This run uses the ASAP7 PDK with modified .lib files. The gates' delay, capacitance and power values were changed, so the results differ from those of the original ASAP7. The other PDK files (.lef, .gds, wire RC) are unchanged.

**src/rtl/pll_rst_seq.sv**
```systemverilog
// rtl/pll_rst_seq.sv - PLL lock filter and staggered domain reset release; lock-loss counter built only with PLL_RST_SEQ_LOSS_CNT_EN
module pll_rst_seq #(
  parameter int SYNC_STAGES = 2,
  parameter int LOCK_FILTER = 16,
  parameter int NUM_RST     = 4,
  parameter int STAGGER     = 8,
  parameter int CNT_W       = 8
) (
  input  logic               clock_in,
  input  logic               rst_in,
  input  logic               pll_lock_raw,
  input  logic               soft_rst,
  output logic               locked,
  output logic [NUM_RST-1:0] rst_n_out,
  output logic               ready,
  output logic [CNT_W-1:0]   lock_loss_cnt
);

  // Counter widths never collapse to zero bits, even for 1-cycle settings.
  localparam int FILT_W = (LOCK_FILTER > 1) ? $clog2(LOCK_FILTER) : 1;
  localparam int TMR_W  = (STAGGER > 1) ? $clog2(STAGGER) : 1;
  localparam int IDX_W  = (NUM_RST > 1) ? $clog2(NUM_RST) : 1;

  localparam logic [FILT_W-1:0] FILT_LAST = FILT_W'(LOCK_FILTER - 1);
  localparam logic [TMR_W-1:0]  TMR_LAST  = TMR_W'(STAGGER - 1);
  localparam logic [IDX_W-1:0]  IDX_LAST  = IDX_W'(NUM_RST - 1);

  typedef enum logic [2:0] {
    S_IDLE      = 3'd0,
    S_WAIT_LOCK = 3'd1,
    S_FILTER    = 3'd2,
    S_RELEASE   = 3'd3,
    S_RUN       = 3'd4
  } state_t;

  logic [SYNC_STAGES-1:0] r_sync;
  logic                   w_sync_lock;

  state_t                 r_state;
  logic [FILT_W-1:0]      r_filt_cnt;
  logic [TMR_W-1:0]       r_tmr;
  logic [IDX_W-1:0]       r_idx;
  logic                   r_locked;
  logic [NUM_RST-1:0]     r_rst_n;
  logic                   r_ready;

`ifdef PLL_RST_SEQ_LOSS_CNT_EN
  logic [CNT_W-1:0]       r_loss_cnt;
`endif

  assign w_sync_lock = r_sync[SYNC_STAGES-1];

  // Bring the asynchronous lock flag into the clock domain.
  always_ff @(posedge clock_in or negedge rst_in) begin
    if (!rst_in) begin
      r_sync <= '0;
    end else begin
      r_sync <= {r_sync[SYNC_STAGES-2:0], pll_lock_raw};
    end
  end

  // Sequencer: filter lock, release domains one by one, tear down on lock loss or soft reset.
  always_ff @(posedge clock_in or negedge rst_in) begin
    if (!rst_in) begin
      r_state    <= S_IDLE;
      r_filt_cnt <= '0;
      r_tmr      <= '0;
      r_idx      <= '0;
      r_locked   <= 1'b0;
      r_rst_n    <= '0;
      r_ready    <= 1'b0;
`ifdef PLL_RST_SEQ_LOSS_CNT_EN
      r_loss_cnt <= '0;
`endif
    end else begin
      case (r_state)
        S_IDLE: begin
          r_state <= S_WAIT_LOCK;
        end

        S_WAIT_LOCK: begin
          r_locked <= 1'b0;
          r_rst_n  <= '0;
          r_ready  <= 1'b0;
          if (w_sync_lock) begin
            r_filt_cnt <= '0;
            r_state    <= S_FILTER;
          end
        end

        S_FILTER: begin
          // A drop here is just an unstable lock, not a loss worth counting.
          if (!w_sync_lock) begin
            r_state <= S_WAIT_LOCK;
          end else if (r_filt_cnt == FILT_LAST) begin
            r_locked <= 1'b1;
            r_idx    <= '0;
            r_tmr    <= '0;
            r_state  <= S_RELEASE;
          end else begin
            r_filt_cnt <= r_filt_cnt + 1'b1;
          end
        end

        S_RELEASE, S_RUN: begin
          if (!w_sync_lock) begin
            // Lock loss takes priority over a concurrent soft reset.
            r_locked <= 1'b0;
            r_rst_n  <= '0;
            r_ready  <= 1'b0;
            r_state  <= S_WAIT_LOCK;
`ifdef PLL_RST_SEQ_LOSS_CNT_EN
            if (r_loss_cnt != {CNT_W{1'b1}}) begin
              r_loss_cnt <= r_loss_cnt + 1'b1;
            end
`endif
          end else if (soft_rst) begin
            // Held soft reset pins the release timer at zero.
            r_rst_n <= '0;
            r_ready <= 1'b0;
            r_idx   <= '0;
            r_tmr   <= '0;
            r_state <= S_RELEASE;
          end else if (r_state == S_RELEASE) begin
            if (r_tmr == TMR_LAST) begin
              r_rst_n <= r_rst_n | (NUM_RST'(1) << r_idx);
              r_tmr   <= '0;
              r_idx   <= r_idx + 1'b1;
              if (r_idx == IDX_LAST) begin
                r_ready <= 1'b1;
                r_state <= S_RUN;
              end
            end else begin
              r_tmr <= r_tmr + 1'b1;
            end
          end
        end

        default: begin
          r_state <= S_IDLE;
        end
      endcase
    end
  end

  assign locked    = r_locked;
  assign rst_n_out = r_rst_n;
  assign ready     = r_ready;

`ifdef PLL_RST_SEQ_LOSS_CNT_EN
  assign lock_loss_cnt = r_loss_cnt;
`else
  assign lock_loss_cnt = '0;
`endif

endmodule
```
**config.mk**
```make
export PLATFORM = asap7
export DESIGN_NAME = pll_rst_seq
export DESIGN_NICKNAME = d
export VERILOG_FILES = /design/src/rtl/pll_rst_seq.sv
export SDC_FILE = /design/constraint.sdc
export NUM_CORES = 1
export LEC_CHECK = 0
export BUFFER_PORTS_ARGS = -buffer_cell BUFx4_ASAP7_75t_R
export CAP_MARGIN = 30
export CORE_UTILIZATION = 58
export CORNER = TC
export CTS_CLUSTER_DIAMETER = 30
export DETAILED_ROUTE_END_ITERATION = 12
export PLACE_DENSITY_LB_ADDON = 0.12
export SLEW_MARGIN = 10
export SYNTH_ARGS = -nofsm -noshare
export SYNTH_HDL_FRONTEND = slang
export SYNTH_SLANG_ARGS = --single-unit
export TC_NLDM_LIB_FILES = /design/modified/asap7sc7p5t_AO_RVT_TT_nldm_211120.lib /design/modified/asap7sc7p5t_INVBUF_RVT_TT_nldm_220122.lib /design/modified/asap7sc7p5t_OA_RVT_TT_nldm_211120.lib /design/modified/asap7sc7p5t_SIMPLE_RVT_TT_nldm_211120.lib /design/modified/asap7sc7p5t_SEQ_RVT_TT_nldm_220123.lib
```
**constraint.sdc**
```tcl
# times in ps, capacitances in fF
create_clock -name clock_in -period 310 [get_ports clock_in]
set_clock_uncertainty 5 [all_clocks]
set_input_delay 0 -clock clock_in [delete_from_list [all_inputs] [get_ports clock_in]]
set_output_delay 0 -clock clock_in [all_outputs]
set_load 1 [all_outputs]
```
**asap7_excerpts/config.mk**
```make
# Excerpt of asap7/config.mk
# A value set with ?= is a default, which the design's own settings replace.
export DONT_USE_CELLS          = *x1p*_ASAP7* *xp*_ASAP7*
export DONT_USE_CELLS          += SDF* ICG*
export IO_PLACER_H             ?= M4
export IO_PLACER_V             ?= M5
export PLACE_DENSITY ?= 0.60
export MIN_ROUTING_LAYER       ?= M2
export MIN_CLK_ROUTING_LAYER   ?= M4
export MAX_ROUTING_LAYER       ?= M7
```
**asap7_excerpts/tech.lef**
```lef
# Excerpt of asap7/lef/asap7_tech_1x_201209.lef
LAYER M2
  TYPE ROUTING ;
  DIRECTION HORIZONTAL ;
  WIDTH 0.018 ;
  PITCH 0.045 0.036 ;
END M2
LAYER M3
  TYPE ROUTING ;
  DIRECTION VERTICAL ;
  PITCH 0.036 ;
  WIDTH 0.018 ;
END M3
LAYER M4
  TYPE ROUTING ;
  DIRECTION HORIZONTAL ;
  PITCH 0.048 ;
  WIDTH 0.024 ;
END M4
LAYER M5
  TYPE ROUTING ;
  DIRECTION VERTICAL ;
  PITCH 0.048 ;
  WIDTH 0.024 ;
END M5
LAYER M6
  TYPE ROUTING ;
  DIRECTION HORIZONTAL ;
  PITCH 0.064 ;
  WIDTH 0.032 ;
END M6
LAYER M7
  TYPE ROUTING ;
  DIRECTION VERTICAL ;
  PITCH 0.064 ;
  WIDTH 0.032 ;
  TYPE ROUTING ;
  DIRECTION VERTICAL ;
END M7
# Excerpt of asap7/lef/asap7sc7p5t_28_R_1x_220121a.lef
SITE asap7sc7p5t
  CLASS CORE ;
  SIZE 0.054 BY 0.270 ;
END asap7sc7p5t
```
**asap7_excerpts/setRC.tcl**
```tcl
# Excerpt of asap7/setRC.tcl
# kohm/um and fF/um, for estimates until the routed wires are extracted.
set_layer_rc -layer M2 -resistance 4.62311E-02 -capacitance 1.84542E-01
set_layer_rc -layer M3 -resistance 3.63251E-02 -capacitance 1.53955E-01
set_layer_rc -layer M4 -resistance 2.03083E-02 -capacitance 1.89434E-01
set_layer_rc -layer M5 -resistance 1.93005E-02 -capacitance 1.71593E-01
set_layer_rc -layer M6 -resistance 1.18619E-02 -capacitance 1.76146E-01
set_layer_rc -layer M7 -resistance 1.25311E-02 -capacitance 1.47030E-01
set_wire_rc -signal -resistance 3.23151E-02 -capacitance 1.73323E-01
set_wire_rc -clock -resistance 5.13971E-02 -capacitance 1.44549E-01
```
**asap7_excerpts/modified/cells.lib**
```liberty
/* modified .lib (not the original values) */
/* An excerpt, not the whole library; the values are the modified ones that the flow read. Cells:
   for some kinds of gate, the type with the most instances after synthesis of run 1. It also covers
   part of the worst setup path after synthesis of run 1. Delay tables are given for some arcs of
   that path, cut to the rows and columns near its slews and loads. Where several tables fit an
   arc's edges, the slowest sets its delay; tables that set no delay on this path are left out.
   Further tables are examples, with their first few index points only. Units and nominal
   conditions, the same in each file, are given once. Everything else is left out. */
/* /design/modified/asap7sc7p5t_AO_RVT_TT_nldm_211120.lib (modified) */
library (asap7sc7p5t_AO_RVT_TT_nldm_211120) {
  delay_model : table_lookup;
  capacitive_load_unit (1,ff);
  leakage_power_unit : "1pW";
  time_unit : "1ps";
  voltage_unit : "1V";
  nom_voltage : 0.7;
  lu_table_template (delay_template_7x7_x1) {
    variable_1 : input_net_transition;
    variable_2 : total_output_net_capacitance;
  }
  power_lut_template (power_template_7x7_x1) {
    variable_1 : input_transition_time;
    variable_2 : total_output_net_capacitance;
  }
  cell (AO21x1_ASAP7_75t_R) {
    area : 0.08748;
    leakage_power () {
      value : 115.266;
    }
    pin (Y) {
      direction : output;
      function : "(A1 * A2) + (B)";
      max_capacitance : 46.08;
      internal_power () {
        related_pin : "B";
        when : "(!A1 * !A2)";
        rise_power (power_template_7x7_x1) {
          index_1 ("5, 10, 20");
          index_2 ("0.72, 1.44, 2.88");
          values ( \
            "0.0677182, 0.0704344, 0.0726582", \
            "0.064931, 0.0674938, 0.0697993", \
            "0.0622001, 0.06436, 0.0672693" \
          );
        }
      }
    }
    pin (A1) {
      direction : input;
      capacitance : 0.43926;
      rise_capacitance : 0.43926;
      fall_capacitance : 0.432508;
    }
    pin (A2) {
      direction : input;
      capacitance : 0.450316;
      rise_capacitance : 0.450316;
      fall_capacitance : 0.449992;
    }
    pin (B) {
      direction : input;
      capacitance : 0.450882;
      rise_capacitance : 0.445963;
      fall_capacitance : 0.450882;
    }
  }
  cell (AO21x2_ASAP7_75t_R) {
    area : 0.10206;
    pin (Y) {
      direction : output;
      function : "(A1 * A2) + (B)";
      max_capacitance : 92.16;
      timing () {
        related_pin : "B";
        timing_sense : positive_unate;
        timing_type : combinational;
        when : "(!A1 * A2)";
        cell_rise (delay_template_7x7_x1) {
          index_1 ("10, 20");
          index_2 ("1.44, 2.88, 5.76");
          values ( \
            "12.7366, 15.1415, 19.4921", \
            "15.1057, 17.4913, 21.8663" \
          );
        }
      }
    }
    pin (A1) {
      direction : input;
      capacitance : 0.439508;
      rise_capacitance : 0.439508;
      fall_capacitance : 0.433525;
    }
    pin (A2) {
      direction : input;
      capacitance : 0.451722;
      rise_capacitance : 0.451722;
      fall_capacitance : 0.451404;
    }
    pin (B) {
      direction : input;
      capacitance : 0.452232;
      rise_capacitance : 0.446513;
      fall_capacitance : 0.452232;
    }
  }
  cell (AOI21x1_ASAP7_75t_R) {
    area : 0.11664;
    pin (Y) {
      direction : output;
      function : "(!A1 * !B) + (!A2 * !B)";
      max_capacitance : 23.04;
      timing () {
        related_pin : "A2";
        timing_sense : negative_unate;
        timing_type : combinational;
        cell_rise (delay_template_7x7_x1) {
          index_1 ("10, 20");
          index_2 ("2.88, 5.76");
          values ( \
            "14.6706, 22.8337", \
            "16.6566, 24.8161" \
          );
        }
      }
    }
    pin (A1) {
      direction : input;
      capacitance : 0.878891;
      rise_capacitance : 0.868076;
      fall_capacitance : 0.878891;
    }
    pin (A2) {
      direction : input;
      capacitance : 0.760998;
      rise_capacitance : 0.760998;
      fall_capacitance : 0.760347;
    }
    pin (B) {
      direction : input;
      capacitance : 0.896152;
      rise_capacitance : 0.896152;
      fall_capacitance : 0.894596;
    }
  }
}
/* /design/modified/asap7sc7p5t_INVBUF_RVT_TT_nldm_220122.lib (modified) */
library (asap7sc7p5t_INVBUF_RVT_TT_nldm_211120) {
  lu_table_template (delay_template_7x7_x1) {
    variable_1 : input_net_transition;
    variable_2 : total_output_net_capacitance;
  }
  cell (BUFx2_ASAP7_75t_R) {
    area : 0.0729;
    leakage_power () {
      value : 94.1339;
    }
    pin (Y) {
      direction : output;
      function : "A";
      max_capacitance : 92.16;
      timing () {
        related_pin : "A";
        timing_sense : positive_unate;
        timing_type : combinational;
        cell_rise (delay_template_7x7_x1) {
          index_1 ("5, 10");
          index_2 ("1.44, 2.88, 5.76");
          values ( \
            "11.1404, 13.3216, 17.252", \
            "12.3098, 14.4451, 18.4476" \
          );
        }
      }
    }
    pin (A) {
      direction : input;
      capacitance : 0.475508;
      rise_capacitance : 0.475508;
      fall_capacitance : 0.475465;
    }
  }
  cell (INVx1_ASAP7_75t_R) {
    area : 0.04374;
    leakage_power () {
      value : 52.182;
    }
    pin (Y) {
      direction : output;
      function : "!A";
      max_capacitance : 46.08;
      timing () {
        related_pin : "A";
        timing_sense : negative_unate;
        timing_type : combinational;
        cell_rise (delay_template_7x7_x1) {
          index_1 ("5, 10, 20");
          index_2 ("0.72, 1.44, 2.88");
          values ( \
            "6.90715, 9.84125, 15.5755", \
            "8.69936, 11.6159, 17.3129", \
            "11.5932, 15.2686, 21.1646" \
          );
        }
      }
    }
    pin (A) {
      direction : input;
      capacitance : 0.619928;
      rise_capacitance : 0.619928;
      fall_capacitance : 0.619647;
    }
  }
}
/* /design/modified/asap7sc7p5t_OA_RVT_TT_nldm_211120.lib (modified) */
library (asap7sc7p5t_OA_RVT_TT_nldm_211120) {
  lu_table_template (delay_template_7x7_x1) {
    variable_1 : input_net_transition;
    variable_2 : total_output_net_capacitance;
  }
  power_lut_template (power_template_7x7_x1) {
    variable_1 : input_transition_time;
    variable_2 : total_output_net_capacitance;
  }
  cell (OA21x2_ASAP7_75t_R) {
    area : 0.10206;
    leakage_power () {
      value : 197.382;
    }
    pin (Y) {
      direction : output;
      function : "(A1 * B) + (A2 * B)";
      max_capacitance : 92.16;
      timing () {
        related_pin : "A1";
        timing_sense : positive_unate;
        timing_type : combinational;
        cell_rise (delay_template_7x7_x1) {
          index_1 ("5, 10");
          index_2 ("1.44, 2.88");
          values ( \
            "20.8246, 24.4656", \
            "22.3261, 25.9646" \
          );
        }
      }
      internal_power () {
        related_pin : "B";
        when : "(!A1 * A2)";
        rise_power (power_template_7x7_x1) {
          index_1 ("5, 10");
          index_2 ("1.44, 2.88");
          values ( \
            "0.114993, 0.12055", \
            "0.112542, 0.117931" \
          );
        }
      }
    }
    pin (A1) {
      direction : input;
      capacitance : 0.477028;
      rise_capacitance : 0.470545;
      fall_capacitance : 0.477028;
    }
    pin (A2) {
      direction : input;
      capacitance : 0.503006;
      rise_capacitance : 0.502175;
      fall_capacitance : 0.503006;
    }
    pin (B) {
      direction : input;
      capacitance : 0.492482;
      rise_capacitance : 0.492482;
      fall_capacitance : 0.485995;
    }
  }
}
/* /design/modified/asap7sc7p5t_SIMPLE_RVT_TT_nldm_211120.lib (modified) */
library (asap7sc7p5t_SIMPLE_RVT_TT_nldm_211120) {
  lu_table_template (delay_template_7x7_x1) {
    variable_1 : input_net_transition;
    variable_2 : total_output_net_capacitance;
  }
  cell (AND4x1_ASAP7_75t_R) {
    area : 0.10206;
    leakage_power () {
      value : 104.104;
    }
    pin (Y) {
      direction : output;
      function : "(A * B * C * D)";
      max_capacitance : 46.08;
    }
    pin (A) {
      direction : input;
      capacitance : 0.535158;
      rise_capacitance : 0.534117;
      fall_capacitance : 0.535158;
    }
    pin (B) {
      direction : input;
      capacitance : 0.497269;
      rise_capacitance : 0.497269;
      fall_capacitance : 0.487052;
    }
    pin (C) {
      direction : input;
      capacitance : 0.494374;
      rise_capacitance : 0.494374;
      fall_capacitance : 0.482481;
    }
    pin (D) {
      direction : input;
      capacitance : 0.511001;
      rise_capacitance : 0.511001;
      fall_capacitance : 0.499322;
    }
  }
  cell (AND4x2_ASAP7_75t_R) {
    area : 0.11664;
    pin (Y) {
      direction : output;
      function : "(A * B * C * D)";
      max_capacitance : 92.16;
      timing () {
        related_pin : "D";
        timing_sense : positive_unate;
        timing_type : combinational;
        cell_fall (delay_template_7x7_x1) {
          index_1 ("20, 40");
          index_2 ("1.44, 2.88, 5.76");
          values ( \
            "23.7083, 26.6836, 31.8267", \
            "30.2607, 33.2885, 38.5709" \
          );
        }
      }
    }
    pin (A) {
      direction : input;
      capacitance : 0.534692;
      rise_capacitance : 0.533821;
      fall_capacitance : 0.534692;
    }
    pin (B) {
      direction : input;
      capacitance : 0.496039;
      rise_capacitance : 0.496039;
      fall_capacitance : 0.4862;
    }
    pin (C) {
      direction : input;
      capacitance : 0.493815;
      rise_capacitance : 0.493815;
      fall_capacitance : 0.482791;
    }
    pin (D) {
      direction : input;
      capacitance : 0.509234;
      rise_capacitance : 0.509234;
      fall_capacitance : 0.497815;
    }
  }
  cell (AND5x1_ASAP7_75t_R) {
    area : 0.11664;
    pin (Y) {
      direction : output;
      function : "(A * B * C * D * E)";
      max_capacitance : 368.64;
      timing () {
        related_pin : "D";
        timing_sense : positive_unate;
        timing_type : combinational;
        cell_rise (delay_template_7x7_x1) {
          index_1 ("20, 40");
          index_2 ("5.76, 11.52, 23.04");
          values ( \
            "62.4123, 85.7181, 130.918", \
            "65.4588, 88.7617, 133.973" \
          );
        }
      }
    }
    pin (A) {
      direction : input;
      capacitance : 0.463909;
      rise_capacitance : 0.462189;
      fall_capacitance : 0.463909;
    }
    pin (B) {
      direction : input;
      capacitance : 0.420896;
      rise_capacitance : 0.420896;
      fall_capacitance : 0.411282;
    }
    pin (C) {
      direction : input;
      capacitance : 0.420061;
      rise_capacitance : 0.420061;
      fall_capacitance : 0.409397;
    }
    pin (D) {
      direction : input;
      capacitance : 0.421356;
      rise_capacitance : 0.421356;
      fall_capacitance : 0.40974;
    }
    pin (E) {
      direction : input;
      capacitance : 0.454522;
      rise_capacitance : 0.454522;
      fall_capacitance : 0.442004;
    }
  }
  cell (NAND2x1_ASAP7_75t_R) {
    area : 0.08748;
    leakage_power () {
      value : 89.4108;
    }
    pin (Y) {
      direction : output;
      function : "(!A) + (!B)";
      max_capacitance : 46.08;
      timing () {
        related_pin : "A";
        timing_sense : negative_unate;
        timing_type : combinational;
        cell_rise (delay_template_7x7_x1) {
          index_1 ("5, 10");
          index_2 ("0.72, 1.44");
          values ( \
            "7.05643, 9.07208", \
            "8.2229, 10.3047" \
          );
        }
      }
    }
    pin (A) {
      direction : input;
      capacitance : 0.970379;
      rise_capacitance : 0.970379;
      fall_capacitance : 0.934892;
    }
    pin (B) {
      direction : input;
      capacitance : 0.970524;
      rise_capacitance : 0.969066;
      fall_capacitance : 0.970524;
    }
  }
  cell (NOR2x1_ASAP7_75t_R) {
    area : 0.08748;
    leakage_power () {
      value : 84.5247;
    }
    pin (Y) {
      direction : output;
      function : "(!A * !B)";
      max_capacitance : 46.08;
      timing () {
        related_pin : "A";
        timing_sense : negative_unate;
        timing_type : combinational;
        cell_rise (delay_template_7x7_x1) {
          index_1 ("5, 10");
          index_2 ("0.72, 1.44");
          values ( \
            "9.02126, 11.7484", \
            "10.4828, 13.2314" \
          );
        }
      }
    }
    pin (A) {
      direction : input;
      capacitance : 0.951292;
      rise_capacitance : 0.915556;
      fall_capacitance : 0.951292;
    }
    pin (B) {
      direction : input;
      capacitance : 0.966321;
      rise_capacitance : 0.966321;
      fall_capacitance : 0.963974;
    }
  }
  cell (OR4x1_ASAP7_75t_R) {
    area : 0.10206;
    leakage_power () {
      value : 103.927;
    }
    pin (Y) {
      direction : output;
      function : "(A) + (B) + (C) + (D)";
      max_capacitance : 46.08;
      timing () {
        related_pin : "D";
        timing_sense : positive_unate;
        timing_type : combinational;
        cell_fall (delay_template_7x7_x1) {
          index_1 ("10, 20, 40, 80");
          index_2 ("0.72, 1.44, 2.88");
          values ( \
            "42.2068, 46.7519, 54.1416", \
            "44.2949, 48.8635, 56.2523", \
            "48.1165, 52.6718, 60.0233", \
            "53.6012, 58.2988, 65.9418" \
          );
        }
      }
    }
    pin (A) {
      direction : input;
      capacitance : 0.643869;
      rise_capacitance : 0.643869;
      fall_capacitance : 0.639898;
    }
    pin (B) {
      direction : input;
      capacitance : 0.596003;
      rise_capacitance : 0.58436;
      fall_capacitance : 0.596003;
    }
    pin (C) {
      direction : input;
      capacitance : 0.591599;
      rise_capacitance : 0.579991;
      fall_capacitance : 0.591599;
    }
    pin (D) {
      direction : input;
      capacitance : 0.612611;
      rise_capacitance : 0.599175;
      fall_capacitance : 0.612611;
    }
  }
  cell (TIEHIx1_ASAP7_75t_R) {
    area : 0.04374;
    leakage_power () {
      value : 1.2188;
    }
    pin (H) {
      direction : output;
      function : "1";
    }
  }
}
/* /design/modified/asap7sc7p5t_SEQ_RVT_TT_nldm_220123.lib (modified) */
library (asap7sc7p5t_SEQ_RVT_TT_nldm_220123) {
  lu_table_template (delay_template_7x7) {
    variable_1 : input_net_transition;
    variable_2 : total_output_net_capacitance;
  }
  power_lut_template (passive_power_template_7x1) {
    variable_1 : input_transition_time;
  }
  cell (DFFASRHQNx1_ASAP7_75t_R) {
    area : 0.37908;
    leakage_power () {
      value : 201.988;
    }
    pin (QN) {
      direction : output;
      function : "IQN";
      max_capacitance : 46.08;
      timing () {
        related_pin : "CLK";
        timing_sense : non_unate;
        timing_type : rising_edge;
        cell_fall (delay_template_7x7) {
          index_1 ("5, 10");
          index_2 ("2.88, 5.76");
          values ( \
            "61.1667, 73.3872", \
            "62.7403, 74.9608" \
          );
        }
      }
    }
    pin (CLK) {
      direction : input;
      capacitance : 0.532334;
      rise_capacitance : 0.532334;
      fall_capacitance : 0.53026;
      internal_power () {
        when : "(!D * !RESETN * !SETN * !QN)";
        rise_power (passive_power_template_7x1) {
          index_1 ("5, 10, 20");
          values ( \
            "0.264344, 0.261467, 0.256636" \
          );
        }
      }
    }
    pin (D) {
      direction : input;
      capacitance : 0.645931;
      rise_capacitance : 0.645931;
      fall_capacitance : 0.642568;
    }
    pin (RESETN) {
      direction : input;
      capacitance : 0.850758;
      rise_capacitance : 0.850758;
      fall_capacitance : 0.847923;
    }
    pin (SETN) {
      direction : input;
      capacitance : 1.24137;
      rise_capacitance : 1.23883;
      fall_capacitance : 1.24137;
    }
    ff (IQN,IQNN) {
      clear : "!SETN";
      clocked_on : "CLK";
      next_state : "!D";
      preset : "!RESETN";
    }
  }
}
```
Results with the modified .lib:
== After elaboration in Yosys (flattened, before gate mapping) ==
Cells that the tools add are included.
Word-level totals
  register bits after elaboration: 20
  output and inout port bits: 14
Operators by class
  muxes and demuxes: 42
  $add $sub $neg: 3
  eq/ne operators: 19
  reduce and logical (&&, ||, !) cells: 13
  shifts and indexed selects: 1
  bitwise operators: 1
Operators with widths (count)
  two-way mux 3 bit: 14
  two-way mux 4 bit: 7
  one-hot mux 4 bit (2 select lines): 2
  two-way mux 2 bit: 6
  inequality test 2 bit (second input constant): 6
  inequality test 4 bit (second input constant): 3
  one-hot mux 3 bit (4 select lines): 1
  AND reduction 4 bit: 3
  AND reduction 5 bit: 2
  inequality test 3 bit (second input constant): 3
  two-way mux 1 bit: 8
  equality test 3 x 2 -> 1 bit (second input constant): 2
  equality test 3 bit (second input constant): 2
  one-hot mux 3 bit (2 select lines): 1
  AND reduction 6 bit: 1
  nonzero test 2 bit: 3
  adder 4 x 1 -> 4 bit (second input constant): 1
  equality test 4 bit (second input constant): 1
  OR 4 bit: 1
  one-hot mux 2 bit (2 select lines): 1
  left shift 1 x 2 -> 4 bit (first input constant): 1
  adder 3 x 1 -> 3 bit (second input constant): 1
  equality test 3 x 1 -> 1 bit (second input constant): 1
  logical NOT 3 bit: 1
  other kinds (7): 7

== Depth between registers and ports, before layout ==
Gate-level depths: netlist of run 1.
  depth in word-level cells: 7
  mapped depth: 6
  gate-level depth less buffers: 5

== Worst setup path before layout of run 1 ==
No wires, ideal clock.
  kind: reg2reg
  start point: reg r_filt_cnt[2]
  end point: reg r_state[2]
  setup slack: 72.4 ps
  stages on the path, launching flop included: 6
  data required time: 288.3 ps
  period minus slack after synthesis: 237.6 ps
  library setup time: 16.7 ps
  data arrival time: 215.8 ps
  path through: DFFASRHQNx1 OR4x1 AND4x2 AOI21x1 AND5x1 AO21x2
On the way
  word-level cells in the longest chain between the ends: 3
RTL lines
  start: declaration: line 40  | logic [FILT_W-1:0] r_filt_cnt;
  start signal: assignment: line 101  | r_filt_cnt <= r_filt_cnt + 1'b1;
  equality test 4 bit: line 95  | end else if (r_filt_cnt == FILT_LAST) begin
  inequality test 3 bit (no source line)
  AND reduction 5 bit (no source line)
  end signal: assignment: line 94  | r_state <= S_WAIT_LOCK;
  end signal: assignment: line 99  | r_state <= S_RELEASE;
  end signal: assignment: line 111  | r_state <= S_WAIT_LOCK;
  end: declaration: line 39  | state_t r_state;
No other way between the ends.
A chain may end at the register's enable or synchronous reset.

== Worst setup path after layout of run 1 ==
  start point: reg r_filt_cnt[0]
  end point: reg r_state[2]
Same word-level chain as after synthesis.

== The excerpt's cells in the synthesized netlist of run 1 ==
Cells by type
  DFFASRHQNx1: count 20, area of all instances 7.582 um^2
  AO21x1: count 16, area of all instances 1.400 um^2
  INVx1: count 16, area of all instances 0.700 um^2
  BUFx2: count 14, area of all instances 1.021 um^2
  OA21x2: count 13, area of all instances 1.327 um^2
  NAND2x1: count 8, area of all instances 0.700 um^2
  AND4x1: count 6, area of all instances 0.612 um^2
  AOI21x1: count 4, area of all instances 0.467 um^2
  NOR2x1: count 4, area of all instances 0.350 um^2
  OR4x1: count 3, area of all instances 0.306 um^2
  AND4x2: count 1, area of all instances 0.117 um^2
  AND5x1: count 1, area of all instances 0.117 um^2
  AO21x2: count 1, area of all instances 0.102 um^2
  TIEHIx1: count 1, area of all instances 0.044 um^2
  other types (16): count 34, area of all instances 3.995 um^2
  all cells: count 142, area of all instances 18.837 um^2

== Worst setup path after synthesis of run 1, arc by arc ==
No wires, ideal clock.
Launch
  kind: reg2reg
  clock arrival at the launching flip-flop: 0.0 ps
Arcs
  DFFASRHQNx1: pins CLK->QN, edge in and out rise->fall, input transition 0.0 ps, fanout 5, load capacitance 3.70 fF, cell delay 63.1 ps
  OR4x1: pins D->Y, edge in and out fall->fall, input transition 39.5 ps, fanout 3, load capacitance 1.81 fF, cell delay 54.5 ps
  AND4x2: pins D->Y, edge in and out fall->fall, input transition 24.6 ps, fanout 2, load capacitance 1.70 fF, cell delay 25.7 ps
  AOI21x1: pins A2->Y, edge in and out fall->rise, input transition 10.3 ps, fanout 5, load capacitance 3.93 fF, cell delay 17.7 ps
  AND5x1: pins D->Y, edge in and out rise->rise, input transition 29.6 ps, fanout 1, load capacitance 0.45 fF, cell delay 42.4 ps
  AO21x2: pins B->Y, edge in and out rise->rise, input transition 14.4 ps, fanout 1, load capacitance 0.65 fF, cell delay 12.5 ps
At the end point
  data arrival time: 215.8 ps
  data required time: 288.3 ps
  setup slack: 72.4 ps

Results with the modified .lib:
==> results of run 1 <==
==> placed cells by master (no fill, tap or decap), types with 5 or more instances in the layout <==
cell type / netlist / final
DFFASRHQNx1: 20 / 20
TIEHIx1: 1 / 20
INVx1: 16 / 16
AO21x1: 16 / 16
OA21x2: 13 / 13
BUFx2: 14 / 13
BUFx4: 0 / 9
NAND2x1: 8 / 8
TIELOx1: 1 / 8
AND4x1: 6 / 6
AND3x1: 6 / 6
OAI21x1: 5 / 5
==> cells by family after synthesis <==
kind of cell           count (synthesis)
AO/OA/AOI/OAI                         49
other                                  2
flip-flops                            20
buffers and inverters                 32
AND/OR/NAND/NOR                       39
==> what timing repair did <==
| action | 4_1_cts | 5_1_grt |
|---|---|---|
| resized for setup | 0 | 0 |
| hold endpoints to repair | 22 | 0 |
| hold buffers | 10 | 0 |
==> layout make-up <==
cell class / count / area, um^2
inverter: 17 / 0.758
fill: 172 / 8.46
timing repair buffer: 22 / 1.91
tap: 40 / 1.17
clock buffer: 3 / 0.219
tie: 28 / 1.22
multi-input combinational: 88 / 9.30
sequential: 20 / 7.58
==> registers in the layout, indices dropped and copies added, names as in the netlist <==
signal      cells
r_sync          2
r_filt_cnt      4
locked          1
ready           1
rst_n_out       4
r_state         3
r_idx           2
r_tmr           3
==> per-layer routing <==
layer  routed length (um)  vias up
M3                    156       67
M1                      -      531
M4                     26       11
M2                    121      731
M5                      9        0
M7                      0        -
M6                      0        0
==> worst register-to-register path, stage delays in order (launching register included) <==
cell         delay [ps]
DFFASRHQNx1          73
OR4x1                55
AND4x2               27
AOI21x1              19
AND5x1               45
AO21x2               13
==> metrics by stage <==
step / instances / total power [mW] / utilization [%] / hold slack, ps
global route: 218 / 0.275 / 72.4 / 4.44
floorplan: 168 / 0.211 / - / -24.3
finish: 218 / 0.265 / 72.4 / 6.25
detailed placement: 205 / 0.230 / 69.3 / -3.03
global placement: 205 / 0.227 / 69.3 / -3.44
CTS: 218 / 0.265 / 72.4 / 5.32
==> power by group through the flow <==
stage	Clock, mW	Combinational [mW]	Sequential (mW)
after floorplan	0	0.113	0.0981
after global placement	0	0.130	0.0967
after detailed placement	0	0.132	0.0975
after CTS	0.0347	0.135	0.0957
after global routing	0.0370	0.142	0.0967
final	0.0338	0.136	0.0955
==> path summary, 6_finish.rpt <==
path,startpoint,slack [ps],end
setup / recovery,r_filt_cnt[0],58,r_state[2]
hold / removal,rst_in,6,r_tmr[2]
setup reg to reg,r_filt_cnt[0],58,r_state[2]
hold reg to reg,r_sync[0],39,r_sync[1]
max in group asynchronous,rst_in,273,r_filt_cnt[0]
min in group clock_in,pll_lock_raw,7,r_sync[0]
==> impl_metrics.yaml, run 1 <==
logic_synthesis:
  ys_types: 30
  synthesis.area_um2: 18.8
  yosysMostFrequentCell: "DFFASRHQNx1"
  synth_xor_area_share_pct: 0
  synth_comb_area_leader: "compound AO/OA/AOI/OAI gates"
  synth-simple-area-share_pct: 21.1
  synth_area_leaders: "DFFASRHQNx1 (40%), AO21x1 (7.4%), OA21x2 (7.0%)"
  synth-seq-cells: 20
  synth_adder_area_share_pct: 0
  synth_top_cell_by_area: "DFFASRHQNx1"
  synthArstFlopShare_pct: 100
  avgSynthCellArea_um2: 0.133
  yosysWarnings: 1
  yosysSeqAreaShare_pct: 40.2
  synth_compound_area_share_pct: 28.3
  netlist_instances: 142
  yosysTopAreaCellShare_pct: 40.2
  synth_top_flop_cell: "DFFASRHQNx1"
  synth_common_cells: "DFFASRHQNx1 (20), AO21x1 (16), INVx1 (16)"
floorplanning:
  die_area_um2: 59.3
  start_util_pct: 61.5
  die_y_um: 7.70
  pin_count: 18
  rows: 20
  fp.coreArea_um2: 30.6
  die_x_um: 7.70
global_routing:
  m2_usage_pct: 15.7
  gr-total-overflow: 0
  grtUsagem3_pct: 13.0
  grt_pass1_wl_um: 529
  grt_use_m4_pct: 2.12
  grt_max_degree: 21
  first_global_vias: 1215
  grt_usage_pct: 6.81
  grt_busiest_layer: "M2"
cells_and_area:
  nNetsFinal: 184
  syn_to_final_growth_pct: 17.6
  drive_gt1_share_pct: 29.2
  fin_area_um2: 22.2
  diodes: 0
timing:
  fin_tns_setup_ps: 0
  setup_slack_ps: 58.1
  fmaxAchievable_ghz: 3.97
  max-slew-margin-rel_pct: 79.6
  final-hold-violation-count: 0
  rsz0062_at_grt: "no"
  drv_slew: 0
  period_share_pct: 81.2
  worstMarginPinSlew_ps: 65.2
  setup_viol: 0
  min_period_ps: 252
critical_path:
  path_class: "reg2reg"
  cp_slowest_cell: "DFFASRHQNx1"
  path_buf_inv: 0
  cp_top_family: "simple AND/OR/NAND/NOR gates"
  worst-path-max-fanout: 6
  max_stage_delay_ps: 73
  worstPathCellList: "OR4x1, AND4x2, AOI21x1, AND5x1, AO21x2"
  cp.arrival_ps: 262
  endpoint_kind: "register"
  path_depth: 5
  r2r_cells: 5
  start_kind: "register"
  cp.required_ps: 320
drt:
  drc: 0
  dr.pass1.iters: 3
  antenna_left: 0
  vias_per_cell: 6.15
  drt_iter0_drc: 39
  totalWireLength_um: 314
  routedWlPerCell_um: 1.44
  vias: 1340
pwr:
  power_switching_uw: 117
  swShare_pct: 44.2
  leakage_nw: 13.8
  pwr-share-seq_pct: 36.1
  peakVddDrop_mv: 9.13
  power_frac_comb_pct: 51.2
  pwr_density_cell_nw_per_um2: 12000
  clock_power_share_pct: 12.8
  p_int_uw: 148
place:
  hpwlAfterDp_um: 239
  place_ws_ps: 63.3
  dpl_cell_area_um2: 21.2
  gp_congestion: 0.480
  io_buffers: 9
run_status:
  status: "complete, no violations"
run:
  maxCapViolations: 0
clock_tree:
  insertion_delay_ps: 29
  cts_tree: "done"
  post_cts.repair.setup_buffers: 0
  cts_sinks: 20
  cts.root.buffer_cell: "BUFx2"
  htree_levels: 1
  clk_path_buf_depth: 2
  numCtsBuffers: 3
  path_clk_slew_ps: 23
worst_hold_path:
  hold_class: "in2async"
Note: power is estimated with default switching activity, not from simulation.
==> run 2: changes to the inputs <==
ABC_AREA = 1   (was unset)
CORE_UTILIZATION = 59   (was 58)
clock period = 240 ps   (was 310 ps; I/O delays follow)
Results with the modified .lib:
==> impl_metrics.yaml, run 2 <==
timing:
  period_share_pct: 91.1
  rsz0062_at_grt: "no"
  max-slew-margin-rel_pct: 78.9
  final-hold-violation-count: 0
  setup_viol: 0
  min_period_ps: 219
  drv_slew: 0
  fmaxAchievable_ghz: 4.57
  worstMarginPinSlew_ps: 67.6
  fin_tns_setup_ps: 0
place:
  dp.cells: 229
  dpl_cell_area_um2: 24.1
  io_buffers: 9
  gp_congestion: 0.497
  hpwlAfterDp_um: 257
critical_path:
  crit-reg2reg-capture: "r_tmr[0]"
  cp.arrival_ps: 228
  endpoint_kind: "register"
  r2r-start: "r_state[2]"
  cp.required_ps: 249
  reg2reg_slack_ps: 21
  worst-path-max-fanout: 9
  r2r_cells: 7
  start_kind: "register"
  path_class: "reg2reg"
cells_and_area:
  diodes: 0
  instances_no_fill: 241
  drive_gt1_share_pct: 23.4
  layout_common_cells: "NAND2x1 (31), AOI21x1 (21), DFFASRHQNx1 (20), TIEHIx1 (20), INVx1 (18)"
  fillCellCount: 200
  layout_commonest_cell: "NAND2x1"
  fin_area_um2: 25.0
  multiInputGateArea_um2: 11.3
  syn_to_final_growth_pct: 14.2
  nNetsFinal: 203
  regArea_um2: 7.58
pwr:
  swShare_pct: 48.8
  leakage_nw: 13.9
  clock_power_share_pct: 9.0
  peakVddDrop_mv: 5.98
  p_total_uw: 495
  pwr_density_cell_nw_per_um2: 19800
  p_int_uw: 253
  power_switching_uw: 242
  power_frac_comb_pct: 59.8
  pwr-share-seq_pct: 31.2
clock_tree:
  insertion_delay_ps: 30
  clk_path_buf_depth: 2
  htree_levels: 1
  post_cts.repair.setup_buffers: 0
  cts.root.buffer_cell: "BUFx2"
  cts_sinks: 20
  path_clk_slew_ps: 23
  cts_tree: "done"
  cts_resized: 0
  numCtsBuffers: 3
floorplanning:
  die_area_um2: 65.4
  die_x_um: 8.09
  die_y_um: 8.09
  fp.coreArea_um2: 35.9
  rows: 22
  start_util_pct: 60.8
  pin_count: 18
global_routing:
  first_global_vias: 1262
  gr-total-overflow: 0
  grt_usage_pct: 6.50
  grt_pass1_wl_um: 550
  grt_max_degree: 21
logic_synthesis:
  yosysWarnings: 1
  synthArstFlopShare_pct: 100
  synth_area_leaders: "DFFASRHQNx1 (35%), NAND2x1 (12%), AOI21x1 (11%)"
  ys_types: 25
  synth_common_cells: "NAND2x1 (31), AOI21x1 (21), DFFASRHQNx1 (20)"
  synthesis.area_um2: 21.9
  synth_top_cell_by_area: "DFFASRHQNx1"
  avgSynthCellArea_um2: 0.138
  netlist_instances: 158
  synth-seq-cells: 20
  yosysTopAreaCellShare_pct: 34.7
  yosysSeqAreaShare_pct: 34.7
  yosysMostFrequentCell: "NAND2x1"
  synth_top_flop_cell: "DFFASRHQNx1"
worst_hold_path:
  hold_class: "in2async"
drt:
  drt_iter0_drc: 16
  totalWireLength_um: 317
  vias: 1319
  drc: 0
  wl_m2_um: 122
  dr.pass1.iters: 2
  wl_m3_um: 170
  antenna_left: 0
  vias_per_cell: 5.47
  routedWlPerCell_um: 1.32
  m4_length_um: 14
run:
  maxCapViolations: 0
run_status:
  status: "complete, no violations"
-- run 2: cell count changes after synthesis, moves of 5 or more --
| cell | previous run | this run |
|---|---|---|
| NAND2x2 | 0 | 5 |
| AND4x1 | 6 | 0 |
| BUFx2 | 14 | 8 |
| OA21x2 | 13 | 0 |
| NAND2x1 | 8 | 31 |
| AND3x1 | 6 | 1 |
| NAND3x1 | 1 | 8 |
| AO21x1 | 16 | 6 |
| AOI21x1 | 4 | 21 |
-- run 2: final cells by class --
cell class                      count  share of cell area [%]
Clock buffer                        3                   0.876
Timing Repair Buffer               23                    8.06
Multi-Input combinational cell     98                    45.3
Tie cell                           28                    4.91
Sequential cell                    20                    30.4
Inverter                           25                    5.32
Tap cell                           44                    5.14
-- run 2: worst max path at each step --
stage               start        to  slack [ps]  cells after the start
2_1_floorplan  r_state[2]  r_tmr[1]          32                      8
3_3_place_gp   r_state[2]  r_tmr[1]          25                      7
3_5_place_dp   r_state[2]  r_tmr[1]          21                      7
4_1_cts        r_state[2]  r_tmr[2]          20                      7
5_1_grt        r_state[2]  r_tmr[1]          14                      7
6_report       r_state[2]  r_tmr[0]          21                      7
-- run 2: power by group through the flow --
stage / clock, mW / sequential, mW / combinational [mW]
6_report: 0.0444 / 0.155 / 0.296
5_1_grt: 0.0490 / 0.157 / 0.314
4_1_cts: 0.0463 / 0.155 / 0.299
3_5_place_dp: 0 / 0.158 / 0.295
3_3_place_gp: 0 / 0.157 / 0.292
2_1_floorplan: 0 / 0.157 / 0.272
-- run 2: metal layers --
metal | part of all wire [%] | GRT usage (%)
M2 | 38 | 13.9
M3 | 54 | 13.9
M4 | 4.4 | 1.45
M5 | 3.2 | 2.18
M6 | 0 | 0
M7 | 0 | 0
-- run 2: cell families after synthesis --
kind of cell / synth area share [%]
buf+inv: 13.1
other cells: 0.400
flops: 34.7
compound gates: 20.8
simple gates: 31.0
-- run 2: metrics by stage --
stage          hold slack [ps]  util (%)  worst slack, ps
3_3_place_gp             -2.92      67.0             25.2
4_1_cts                   4.58      69.5             20.1
5_1_grt                   4.53      69.5             13.7
6_report                  5.63      69.5             21.3
2_1_floorplan            -24.3         -             31.6
3_5_place_dp             -2.71      67.0             20.6
-- run 2: worst max-delay path, stage by stage (launching register included) --
cell and delay (ps):
DFFASRHQNx1 77, NAND2x2 19, NOR2x2 19, NAND2x2 19, NAND2x1 8, AOI21x1 32, AOI21x1 13, AOI21x1 10
-- run 2: repair_timing --
item                                   CTS  global route
setup endpoints to repair                0             0
endpoints found under the hold margin   22             0
hold buffers                             9             0
==> run 3: changes to the inputs <==
GPL_TIMING_DRIVEN = 0   (was unset)
Results with the modified .lib:
==> impl_metrics.yaml, run 3 (synthesis gave the netlist of run 2 again) <==
floorplanning:
  pin_count: 18
  fp.coreArea_um2: 35.9
  die_area_um2: 65.4
  rows: 22
  start_util_pct: 60.8
  die_y_um: 8.09
  die_x_um: 8.09
timing:
  setup_viol: 0
  fmaxAchievable_ghz: 4.49
  min_period_ps: 223
  period_share_pct: 92.8
  max-slew-margin-rel_pct: 74.7
  drv_slew: 0
  fin_tns_setup_ps: 0
  rsz0062_at_grt: "no"
  final-hold-violation-count: 0
  worstMarginPinSlew_ps: 81.0
critical_path:
  cp.required_ps: 251
  cp.arrival_ps: 234
  endpoint_kind: "register"
  worst-path-max-fanout: 5
  path_class: "reg2reg"
  start_kind: "register"
place:
  dp.cells: 237
  io_buffers: 9
  hpwlAfterDp_um: 260
  gp_congestion: 0.490
cells_and_area:
  drive_gt1_share_pct: 26.7
  layout_commonest_cell: "NAND2x1"
  diodes: 0
  layout_common_cells: "NAND2x1 (31), AOI21x1 (21), BUFx2 (20), DFFASRHQNx1 (20), TIEHIx1 (20)"
  fillCellCount: 188
  syn_to_final_growth_pct: 19.9
  instances_no_fill: 250
  nNetsFinal: 211
drt:
  vias: 1342
  m4_length_um: 20
  drt_iter0_drc: 16
  wl_m3_um: 174
  drc: 0
  vias_per_cell: 5.37
  totalWireLength_um: 329
  topRoutingLayerUsed: "M5"
  wl_m2_um: 123
  antenna_left: 0
  routedWlPerCell_um: 1.32
  dr.pass1.iters: 2
run_status:
  status: "complete, no violations"
clock_tree:
  cts_resized: 0
  post_cts.repair.setup_buffers: 0
  cts_sinks: 20
  clk_path_buf_depth: 2
  htree_levels: 1
  cts.root.buffer_cell: "BUFx2"
  insertion_delay_ps: 31
  path_clk_slew_ps: 25
  cts_tree: "done"
  numCtsBuffers: 3
global_routing:
  grt_pass1_wl_um: 580
  grt_max_degree: 21
  grt_usage_pct: 6.84
  gr-total-overflow: 0
  first_global_vias: 1362
pwr:
  peakVddDrop_mv: 6.34
  pwr_density_cell_nw_per_um2: 20500
  leakage_nw: 15.5
worst_hold_path:
  hold_class: "in2async"
run:
  maxCapViolations: 0
==> run 3: cell count changes in the layout (fill, tap and decap cells not counted) <==
cell     previous run  this run
BUFx2              12        20
BUFx3               5         0
BUFx6f              0         4
BUFx12f             0         2
==> run 3: per-stage QoR <==
| stage | instance area [um^2] | utilization [%] | total power, mW | worst slack [ps] | hold slack [ps] |
|---|---|---|---|---|---|
| floorplan | 23.0 | - | 0.429 | 31.6 | -24.3 |
| global placement | 25.2 | 70.1 | 0.475 | 21.8 | -3.58 |
| detailed placement | 25.2 | 70.1 | 0.481 | 20.2 | -3.48 |
| CTS | 26.2 | 73.0 | 0.541 | 15.9 | 4.13 |
| global route | 26.2 | 73.0 | 0.562 | 9.50 | 3.47 |
| finish | 26.2 | 73.0 | 0.538 | 17.3 | 4.85 |
==> run 3: what timing repair did <==
action / 4_1_cts / 5_1_grt
hold buffers: 9 / 0
endpoints found under the hold margin: 22 / 0
endpoints found under the setup margin: 0 / 0
==> run 3: per-layer routing <==
| metal | vias to the layer above | global-route usage (%) |
|---|---|---|
| M7 | - | 0 |
| M6 | 0 | 0 |
| M5 | 0 | 2.51 |
| M4 | 15 | 1.83 |
| M3 | 58 | 14.1 |
| M2 | 715 | 14.7 |
| M1 | 554 | - |
==> run 3: final cells by class <==
cell class                      instances  area [um^2]  share of cell area [%]
Tap cell                               44         1.28                    4.89
Tie cell                               28         1.22                    4.67
Multi-Input combinational cell         98         11.3                    43.2
Sequential cell                        20         7.58                    28.9
Clock buffer                            4        0.365                    1.39
Inverter                               25         1.33                    5.06
Timing Repair Buffer                   18         1.57                    6.01
Buffer                                 13         1.55                    5.90
==> run 3: path summary, 6_finish.rpt <==
kind | start | end | slack, ps | cells past startpoint
min in group clock_in | pll_lock_raw | r_sync[0] | 6 | 5
min | rst_in | r_filt_cnt[3] | 5 | 5
min reg2reg | r_sync[0] | r_sync[1] | 40 | 1
max reg2reg | r_state[2] | r_idx[0] | 17 | 9
max | r_state[2] | r_idx[0] | 17 | 9
max in group asynchronous | rst_in | rst_n_out[3] | 203 | 5
==> run 3: critical path, cell delays in order, from the launching register on <==
cell	delay [ps]
DFFASRHQNx1	88
INVx5	21
NAND3x2	11
NAND2x2	15
NAND2x2	9
INVx2	14
NAND2x1	13
NAND2x1	14
NAND2x1	8
NAND2x1	7
==> run 3: power by group <==
group,switching (mW),internal [mW],total [mW]
registers,0.0261,0.131,0.157
clock network,0.0331,0.0242,0.0573
logic,0.191,0.132,0.323
total,0.251,0.287,0.538
